$ cat config.mk
export PLATFORM = ihp-sg13g2
export DESIGN_NAME = sram_access_controller
export DESIGN_NICKNAME = d
export VERILOG_FILES = /design/src/rtl/arm_mem_pkg.sv /design/src/rtl/sram_wait_counter.sv /design/src/rtl/sram_access_controller.sv
export SDC_FILE = /design/constraint.sdc
export NUM_CORES = 1
export LEC_CHECK = 0
export BUFFER_PORTS_ARGS = -buffer_cell sg13g2_buf_2
export CAP_MARGIN = 20
export CELL_PAD_IN_SITES_DETAIL_PLACEMENT = 2
export CELL_PAD_IN_SITES_GLOBAL_PLACEMENT = 2
export CORE_UTILIZATION = 41
export CTS_BUF_LIST = sg13g2_buf_8
export DETAILED_ROUTE_END_ITERATION = 8
export GPL_TIMING_DRIVEN = 0
export PLACE_DENSITY_LB_ADDON = 0.12
export SKIP_CTS_REPAIR_TIMING = 1
export SLEW_MARGIN = 15
export SYNTH_ARGS = -nofsm -noshare
export SYNTH_HDL_FRONTEND = slang
export SYNTH_HIERARCHICAL = 1
export SYNTH_SLANG_ARGS = --single-unit
$ cat constraint.sdc
create_clock -name clk -period 3.7 [get_ports clk]
set_clock_uncertainty 0.05 [all_clocks]
set_input_delay 0.74 -clock clk [delete_from_list [all_inputs] [get_ports clk]]
set_output_delay 0.74 -clock clk [all_outputs]
set_load 0.005 [all_outputs]
$ cat src/rtl/arm_mem_pkg.sv
// Shared definitions for the MEM-stage to off-chip SRAM path: controller
// state encoding, SRAM bus width, default address window and the CPU byte
// address to SRAM half-word address mapping.
package arm_mem_pkg;

  typedef enum logic [1:0] {
    ST_IDLE = 2'd0,
    ST_LO   = 2'd1,
    ST_HI   = 2'd2,
    ST_DONE = 2'd3
  } ctrl_state_t;

  localparam int SRAM_DW = 16;

  localparam logic [31:0] DEFAULT_BASE_ADDR = 32'd1024;

  // Half-word address of one half of a 32-bit word; the word index is the
  // byte offset from the base divided by four (modulo 2^32, no range check).
  function automatic logic [31:0] sram_word_addr(input logic [31:0] byte_addr,
                                                 input logic [31:0] base_addr,
                                                 input logic        half);
    return (((byte_addr - base_addr) >> 2) << 1) | {31'd0, half};
  endfunction

endpackage

$ cat src/rtl/sram_wait_counter.sv
// Loadable down-counter that times how long each SRAM half-word access is
// held. It saturates at zero and flags zero to the controlling FSM.
module sram_wait_counter #(
  parameter int WAIT_CYCLES = 2,
  localparam int CW = $clog2(WAIT_CYCLES + 1)
) (
  input  logic clk,
  input  logic rst_n,
  input  logic load,
  input  logic en,
  output logic zero
);

  logic [CW-1:0] count_reg;

  // Reload to WAIT_CYCLES-1 at the start of each half, otherwise count down
  always_ff @(posedge clk or negedge rst_n) begin
    if (!rst_n) begin
      count_reg <= '0;
    end else if (load) begin
      count_reg <= CW'(WAIT_CYCLES - 1);
    end else if (en && (count_reg != '0)) begin
      count_reg <= count_reg - 1'b1;
    end
  end

  assign zero = (count_reg == '0);

endmodule

$ cat src/rtl/sram_access_controller.sv
// Splits one 32-bit MEM-stage load or store into two timed 16-bit SRAM
// accesses (low half, then high half) and holds ready low until done.
module sram_access_controller
  import arm_mem_pkg::*;
#(
  parameter int          ADDR_W      = 18,
  parameter int          WAIT_CYCLES = 2,
  parameter logic [31:0] BASE_ADDR   = DEFAULT_BASE_ADDR
) (
  input  logic               clk,
  input  logic               rst_n,
  input  logic               mem_r_en,
  input  logic               mem_w_en,
  input  logic [31:0]        addr,
  input  logic [31:0]        wdata,
  output logic [31:0]        rdata,
  output logic               ready,
  output logic [ADDR_W-1:0]  sram_addr,
  output logic [SRAM_DW-1:0] sram_dq_out,
  output logic               sram_dq_oe,
  input  logic [SRAM_DW-1:0] sram_dq_in,
  output logic               sram_we_n,
  output logic               sram_oe_n
);

  ctrl_state_t state_reg, state_next;

  logic               wr_reg;
  logic [31:0]        addr_reg;
  logic [31:0]        wdata_reg;

  logic [31:0]        rdata_reg, rdata_next;
  logic               ready_reg, ready_next;
  logic [ADDR_W-1:0]  sram_addr_reg, sram_addr_next;
  logic [SRAM_DW-1:0] dq_out_reg, dq_out_next;
  logic               dq_oe_reg, dq_oe_next;
  logic               we_n_reg, we_n_next;
  logic               oe_n_reg, oe_n_next;

  logic               accept;
  logic               in_access;
  logic               cnt_zero;
  logic               op_wr;
  logic [ADDR_W-1:0]  lo_addr_in;
  logic [ADDR_W-1:0]  hi_addr_latched;

  assign accept    = (state_reg == ST_IDLE) && (mem_r_en || mem_w_en);
  assign in_access = (state_reg == ST_LO) || (state_reg == ST_HI);
  // A write wins over a read when both are requested together
  assign op_wr     = accept ? mem_w_en : wr_reg;

  assign lo_addr_in      = ADDR_W'(sram_word_addr(addr, BASE_ADDR, 1'b0));
  assign hi_addr_latched = ADDR_W'(sram_word_addr(addr_reg, BASE_ADDR, 1'b1));

  sram_wait_counter #(
    .WAIT_CYCLES(WAIT_CYCLES)
  ) u_wait_counter (
    .clk  (clk),
    .rst_n(rst_n),
    .load (accept || ((state_reg == ST_LO) && cnt_zero)),
    .en   (in_access),
    .zero (cnt_zero)
  );

  // State register
  always_ff @(posedge clk or negedge rst_n) begin
    if (!rst_n) begin
      state_reg <= ST_IDLE;
    end else begin
      state_reg <= state_next;
    end
  end

  // Next-state logic: each half lasts until the wait counter reaches zero
  always_comb begin
    state_next = state_reg;
    case (state_reg)
      ST_IDLE: if (accept)   state_next = ST_LO;
      ST_LO:   if (cnt_zero) state_next = ST_HI;
      ST_HI:   if (cnt_zero) state_next = ST_DONE;
      ST_DONE:               state_next = ST_IDLE;
      default:               state_next = ST_IDLE;
    endcase
  end

  // Output logic: SRAM controls follow the state being entered so they are registered
  always_comb begin
    sram_addr_next = sram_addr_reg;
    dq_out_next    = '0;
    dq_oe_next     = 1'b0;
    we_n_next      = 1'b1;
    oe_n_next      = 1'b1;
    ready_next     = 1'b0;
    rdata_next     = rdata_reg;
    case (state_next)
      ST_LO: begin
        if (accept) sram_addr_next = lo_addr_in;
        we_n_next   = ~op_wr;
        oe_n_next   = op_wr;
        dq_oe_next  = op_wr;
        dq_out_next = op_wr ? (accept ? wdata[15:0] : wdata_reg[15:0]) : '0;
      end
      ST_HI: begin
        sram_addr_next = hi_addr_latched;
        we_n_next      = ~op_wr;
        oe_n_next      = op_wr;
        dq_oe_next     = op_wr;
        dq_out_next    = op_wr ? wdata_reg[31:16] : '0;
      end
      ST_DONE: ready_next = 1'b1;
      default: ;
    endcase
    // Read data is sampled at the end of the last cycle of each half
    if (in_access && cnt_zero && !wr_reg) begin
      if (state_reg == ST_LO) rdata_next[15:0]  = sram_dq_in;
      else                    rdata_next[31:16] = sram_dq_in;
    end
  end

  // Request capture: address, data and direction are frozen when accepted
  always_ff @(posedge clk or negedge rst_n) begin
    if (!rst_n) begin
      wr_reg    <= 1'b0;
      addr_reg  <= '0;
      wdata_reg <= '0;
    end else if (accept) begin
      wr_reg    <= mem_w_en;
      addr_reg  <= addr;
      wdata_reg <= wdata;
    end
  end

  // Output registers
  always_ff @(posedge clk or negedge rst_n) begin
    if (!rst_n) begin
      rdata_reg     <= '0;
      ready_reg     <= 1'b0;
      sram_addr_reg <= '0;
      dq_out_reg    <= '0;
      dq_oe_reg     <= 1'b0;
      we_n_reg      <= 1'b1;
      oe_n_reg      <= 1'b1;
    end else begin
      rdata_reg     <= rdata_next;
      ready_reg     <= ready_next;
      sram_addr_reg <= sram_addr_next;
      dq_out_reg    <= dq_out_next;
      dq_oe_reg     <= dq_oe_next;
      we_n_reg      <= we_n_next;
      oe_n_reg      <= oe_n_next;
    end
  end

  assign rdata       = rdata_reg;
  assign ready       = ready_reg;
  assign sram_addr   = sram_addr_reg;
  assign sram_dq_out = dq_out_reg;
  assign sram_dq_oe  = dq_oe_reg;
  assign sram_we_n   = we_n_reg;
  assign sram_oe_n   = oe_n_reg;

endmodule
==> impl_summary.log, run 1 <==
[metrics] clock power share: 23.5%
[metrics] number of failing setup endpoints in the final timing report: 0
[metrics] Peak VDD IR: 4.86 mV
[metrics] wire length reported by the detailed router: 23000 um
[metrics] Metal4 WL post-DR: 215 um
[metrics] sequential share of the synthesized area: 62.8%
[metrics] most instantiated flip-flop cell in the synthesis netlist: dfrbpq_1
[metrics] number of cells produced by synthesis: 417
[metrics] std cell rows: 40
[metrics] leakage power: around 0.76 uW
[metrics] die boundary height: 189 um
[metrics] unrepaired setup endpoints after global routing: no
[metrics] pin count of the biggest net entering global routing: 17
[metrics] Die W: 189 um
[metrics] Antenna Nets Post-Route: 0
[metrics] global-route wire length before repair: 35000 um
[metrics] Worst R2R Setup Slack: approximately 1600 ps
[metrics] hpwl dp: ~17000 um
[metrics] initial antenna violation count: 0
[metrics] final weighted congestion of routability-driven global placement: 0.553
[metrics] failing checks: fanout limit
[metrics] count leader, synth: dfrbpq_1
[metrics] layout filler cell count: 1345
[metrics] Layout area overhead: 28.4%
[metrics] routed length on Metal3: roughly 10000 um
[metrics] routed len/inst: 35.3 um
[metrics] DRC violation total after the first TritonRoute iteration: 172
[metrics] via density per instance: 6.11
[metrics] classification of the worst-slack hold path: register to register
[metrics] fraction of layout instances using a drive strength above 1: between 30% and 40%
[metrics] Placed Cells: about 600
[metrics] number of max-fanout violations in the final report: 1
[metrics] Placed Instance Area: about 11000 um^2
[metrics] type of the setup path with the least slack: register to register
[metrics] setup_tns: 0 ps
[metrics] switching power share of the total: ~24%
[metrics] # IOs: 154
[metrics] number of port buffers: 138
[metrics] P_sw: 1480 uW
[metrics] Final Hold Slack: 235 ps
[metrics] nature of the critical path endpoint: register
[metrics] synth top area cells: dfrbpq_1, mux2_1, o21ai_1, nor2_1, a22oi_1
[metrics] H-tree level count: 5
[metrics] slew at the pin closest to its max-slew limit: 307 ps
[metrics] # diodes: 0
[metrics] number of library cell types mapped by synthesis: 30
[metrics] number of max-slew violations in the final report: 0
[metrics] post-synthesis average cell area: between 20 and 25 um^2
[metrics] Post-Synthesis Net Count: around 500
[metrics] Crit path arrival time: roughly 2200 ps
[metrics] total iterations of the first detailed-routing run: 4
[metrics] Peak Freq: 471 MHz
[metrics] total number of vias: 3985
[metrics] most frequent cells after synthesis: dfrbpq_1, mux2_1, nor2_1
[metrics] post-route cell area: 12400 um^2
[metrics] startpoint type of the worst setup path: register
[metrics] internal power component: ~4600 uW
[metrics] area share of the leading cell type in the synthesized netlist: 62.8%
[metrics] PD cells: about 500 nW/um^2
[metrics] tap cells: 0
[metrics] number of buffers added by the clock tree synthesis step: 49
[metrics] number of sinks handled by clock tree synthesis: roughly 120
[metrics] largest fanout on the critical path: 8
[metrics] minimum clock period: 2120 ps
[metrics] total of max-cap violations: 0
[metrics] clock tree root driver cell: buf_8
[metrics] status: complete, but fails checks
[metrics] core area: 23200 um^2
[metrics] latest clock arrival within the worst-skew pair: 300 ps
[metrics] Max-slew headroom: roughly 90%
[metrics] combinational cell fraction of total power: 28.5%
[metrics] vias in the first global route: 4551
[metrics] die footprint: 35600 um^2
[metrics] CTS clock-pin slew for the worst setup and hold paths: 20 ps
[metrics] TritonCTS clock tree: built
[metrics] Net count, final: between 700 and 800
[metrics] Post-Layout Cell Count: about 650
[metrics] synth warn: 4
[metrics] DRC viols: 0
[metrics] fraction of power consumed by sequential logic: 48.0%
[metrics] Initial Util: a little over two fifths
[metrics] post-synthesis cell type with the largest combined area: dfrbpq_1
[metrics] required time of the critical path: 3820 ps
[metrics] register bit total from synthesis: 124
[metrics] total standard cell area after synthesis: roughly 9700 um^2
[metrics] wire length on Metal2: 12500 um
[metrics] share of the cycle needed by the critical path after routing: 57.4%
[metrics] Longest Clk Path Bufs: 3
[metrics] count of final hold-check violations: 0
[metrics] total global routing track utilization: under 10%
[metrics] remaining global-route overflow: 0
-- kinds of logic after synthesis --
| logic type | synth area share, % |
|---|---|
| AO/OA/AOI/OAI | 6.14 |
| AND/OR/NAND/NOR | 7.93 |
| multiplexers | 18.4 |
| XOR/XNOR | 0.900 |
| buffers and inverters | 3.83 |
| flip-flops | 62.8 |
-- worst max-delay path, cell delays in order (launching register included) --
cell	delay, ps
dfrbpq_1	200
nor2_1	170
buf_2	140
buf_1	170
buf_2	130
buf_1	170
o21ai_1	120
buf_2	110
buf_1	200
buf_2	150
buf_1	180
a22oi_1	150
nor2_1	60
-- path summary, 6_finish.rpt --
kind,start,end,cells after the start
max in group asynchronous,rst_n,rdata[17],6
min in group asynchronous,rst_n,wdata_reg[14],3
min reg2reg,sram_addr[14],sram_addr[14],2
max reg2reg,u_wait_counter/count_reg[0],sram_dq_out[9],12
max,u_wait_counter/count_reg[0],sram_dq_out[9],12
min,sram_addr[14],sram_addr[14],2
-- power by group through the flow --
stage | Combinational, uW | Sequential, uW | Clock [uW]
after detailed placement | 1730 | 2920 | 0
after CTS | 1750 | 2920 | 1440
after global routing | 1900 | 2960 | 1510
after floorplan | 1050 | 2870 | 0
after global placement | 1600 | 2910 | 0
final | 1730 | 2910 | 1420
-- per-layer routing --
metal	track usage, %	up-vias	share of wire [%]
Metal3	13.8	30	45
Metal1	-	2036	-
Metal4	0	0	0.93
Metal5	0	-	0
Metal2	22.4	1919	54
-- area by class of cell --
type | count | area [um^2] | area share [%]
flip-flops and latches | 124 | 6070 | 48.9
multi-input cells | 249 | 3230 | 26.0
repair buffers | 182 | 1570 | 12.6
clock buffers | 49 | 1160 | 9.30
plain buffers | 29 | 288 | 2.32
inverters | 15 | 81.6 | 0.657
clock inverters | 4 | 21.8 | 0.175
-- metrics by stage --
| step | util [%] | setup slack [ps] | power (uW) |
|---|---|---|---|
| after detailed placement | 48.6 | 1380 | 4650 |
| after global placement | 47.2 | 1120 | 4500 |
| after CTS | 53.7 | 1570 | 6110 |
| after floorplan | - | 2000 | 3920 |
| after global routing | 53.7 | 1420 | 6370 |
| final | 53.7 | 1580 | 6060 |
-- placed cells by master (no fill, tap or decap) --
cell type / netlist / layout
mux2_1: 97 / 97
nand2_1: 12 / 12
or2_1: 6 / 6
or3_1: 4 / 4
inv_1: 15 / 19
dfrbpq_1: 124 / 124
nand3b_1: 2 / 2
buf_4: 1 / 1
and2_1: 2 / 2
xnor2_1: 5 / 5
nor4_2: 1 / 1
nor2b_2: 2 / 2
nor2b_1: 3 / 3
xor2_1: 1 / 1
a22oi_1: 18 / 18
o21ai_1: 26 / 26
and3_1: 1 / 1
nor2_2: 1 / 1
mux2_2: 1 / 1
nor3_1: 12 / 12
a21oi_1: 7 / 7
nand3_1: 5 / 5
nand2b_1: 8 / 8
buf_1: 5 / 49
buf_8: 2 / 51
a21o_1: 1 / 1
buf_2: 21 / 159
nor4_1: 1 / 1
nor2_1: 27 / 27
a221oi_1: 6 / 6
Power figures use the tool's default switching activity.
==> run 2: changes to the inputs <==
--- a/config.mk
+++ b/config.mk
@@ -9,7 +9,7 @@
 export CAP_MARGIN = 20
 export CELL_PAD_IN_SITES_DETAIL_PLACEMENT = 2
 export CELL_PAD_IN_SITES_GLOBAL_PLACEMENT = 2
-export CORE_UTILIZATION = 41
+export CORE_UTILIZATION = 34
 export CTS_BUF_LIST = sg13g2_buf_8
 export DETAILED_ROUTE_END_ITERATION = 8
 export GPL_TIMING_DRIVEN = 0
==> constraint.sdc (replaced) <==
create_clock -name clk -period 1.7 [get_ports clk]
set_clock_uncertainty 0.05 [all_clocks]
set_input_delay 0.34 -clock clk [delete_from_list [all_inputs] [get_ports clk]]
set_output_delay 0.34 -clock clk [all_outputs]
set_load 0.005 [all_outputs]
==> impl_summary.log, run 2 (synthesis results as in run 1) <==
[metrics] total global routing track utilization: 7.66%
[metrics] Crit path arrival time: 1780 ps
[metrics] number of max-slew violations in the final report: 0
[metrics] sequence of cells on the critical path: buf_8 -> buf_4 -> nand3b_1 -> nor2_1 -> buf_1 -> buf_2 -> buf_1 -> mux2_1
[metrics] pin count of the biggest net entering global routing: 17
[metrics] post-route setup slack: about 54 ps
[metrics] Most common cell on crit path: buf_1
[metrics] # IOs: approximately 150
[metrics] CTS clock-pin slew for the worst setup and hold paths: around 30 ps
[metrics] DRC violation total after the first TritonRoute iteration: 144
[metrics] PD cells: around 1100 nW/um^2
[metrics] share of the cycle needed by the critical path after routing: 96.8%
[metrics] TritonCTS clock tree: built
[metrics] latest clock arrival within the worst-skew pair: 300 ps
[metrics] tap cells: 0
[metrics] wire length reported by the detailed router: 23500 um
[metrics] leakage power: 1.03 uW
[metrics] core area: 27900 um^2
[metrics] Max-slew headroom: 87.4%
[metrics] slew at the pin closest to its max-slew limit: 317 ps
[metrics] count of cells along the worst register-to-register path: 8
[metrics] Peak VDD IR: 19.7 mV
[metrics] initial antenna violation count: 0
[metrics] Initial Util: 34.6%
[metrics] startpoint type of the worst setup path: register
[metrics] routed len/inst: 35.6 um
[metrics] H-tree level count: 5
[metrics] number of max-fanout violations in the final report: 1
[metrics] classification of the worst-slack hold path: input port to register
[metrics] Max stage delay on crit path: about 260 ps
[metrics] total of max-cap violations: 0
[metrics] setup_tns: 0 ps
[metrics] die footprint: 41500 um^2
[metrics] Placed Instance Area: 11200 um^2
[metrics] most common cell after layout, fill and taps aside: buf_2
[metrics] via density per instance: ~6.1
[metrics] required time of the critical path: 1840 ps
[metrics] hpwl dp: 17700 um
[metrics] post-route cell area: between 10000 and 15000 um^2
[metrics] vias in the first global route: 4622
[metrics] failing checks: fanout limit
[metrics] number of cells on the worst hold path: 2
[metrics] total number of vias: 4008
[metrics] number of port buffers: 138
[metrics] std cell rows: 44
[metrics] DRC viols: 0
[metrics] Net count, final: between 700 and 800
[metrics] total iterations of the first detailed-routing run: 5
[metrics] number of failing setup endpoints in the final timing report: 0
[metrics] commonest cells after routing, fill and taps aside: buf_2, dfrbpq_1, mux2_1
[metrics] type of the setup path with the least slack: register to register
[metrics] nature of the critical path endpoint: register
[metrics] final weighted congestion of routability-driven global placement: 0.523
[metrics] Layout area overhead: 30.7%
[metrics] Peak Freq: 607 MHz
[metrics] Longest Clk Path Bufs: 3
[metrics] crit path max-delay cell type: buf_1
[metrics] status: complete, but fails checks
[metrics] DP Worst Slack: -410 ps
[metrics] remaining global-route overflow: 0
[metrics] count of final hold-check violations: 0
[metrics] # diodes: 0
[metrics] Antenna Nets Post-Route: 0
[metrics] number of buffers added by the clock tree synthesis step: 49
[metrics] clock tree root driver cell: buf_8
[metrics] Die W: around 200 um
[metrics] number of sinks handled by clock tree synthesis: 124
[metrics] largest fanout on the critical path: 8
[metrics] fraction of layout instances using a drive strength above 1: a little under two fifths
[metrics] die boundary height: 204 um
[metrics] global-route wire length before repair: 35300 um
[metrics] minimum clock period: 1650 ps
## run 2: worst max-delay path, delay by kind of cell, from the launching register on
kind	cells	cell delay (ps)
multiplexers	1	220
AND/OR/NAND/NOR	2	260
flip-flops	1	200
buffers and inverters	5	810
## run 2: where the power goes
group / switching, uW / internal (uW) / total, uW
clock: 1010 / 2110 / 3120
combinational: 1800 / 2140 / 3940
sequential: 426 / 5900 / 6320
## run 2: worst paths after layout
path,start,to,slack (ps)
max,state_reg[1],rdata[12],50
min reg2reg,sram_addr[14],sram_addr[14],230
max in group asynchronous,rst_n,wdata_reg[18],640
max reg2reg,state_reg[1],rdata[12],50
min,wdata[22],wdata_reg[22],170
min in group asynchronous,rst_n,wdata_reg[27],500
## run 2: area by class of cell
cell class                 count  area (um^2)
fill                        1740        15300
clock inverter                 4         21.8
buffer                        29          308
multi-input combinational    249         3260
timing repair buffer         191         1750
clock buffer                  49         1160
inverter                      15         81.6
sequential                   124         6080
## run 2: routing by layer
layer	share of wire, %	vias to the layer above	wire [um]	global-route usage (%)
Metal5	0	-	0	0
Metal4	0.37	0	87	0
Metal3	43	19	10200	11.9
Metal2	57	1929	13300	19.5
Metal1	-	2060	-	-
## run 2: through the flow
step / hold WS [ps] / cells / utilization, % / total power, uW
4_1_cts: 157 / 652 / 44.5 / 13300
5_1_grt: 113 / 661 / 45.3 / 14100
6_report: 174 / 661 / 45.3 / 13400
3_3_place_gp: 223 / 555 / 39.1 / 9840
2_1_floorplan: 220 / 417 / - / 8540
3_5_place_dp: 230 / 599 / 40.2 / 10100
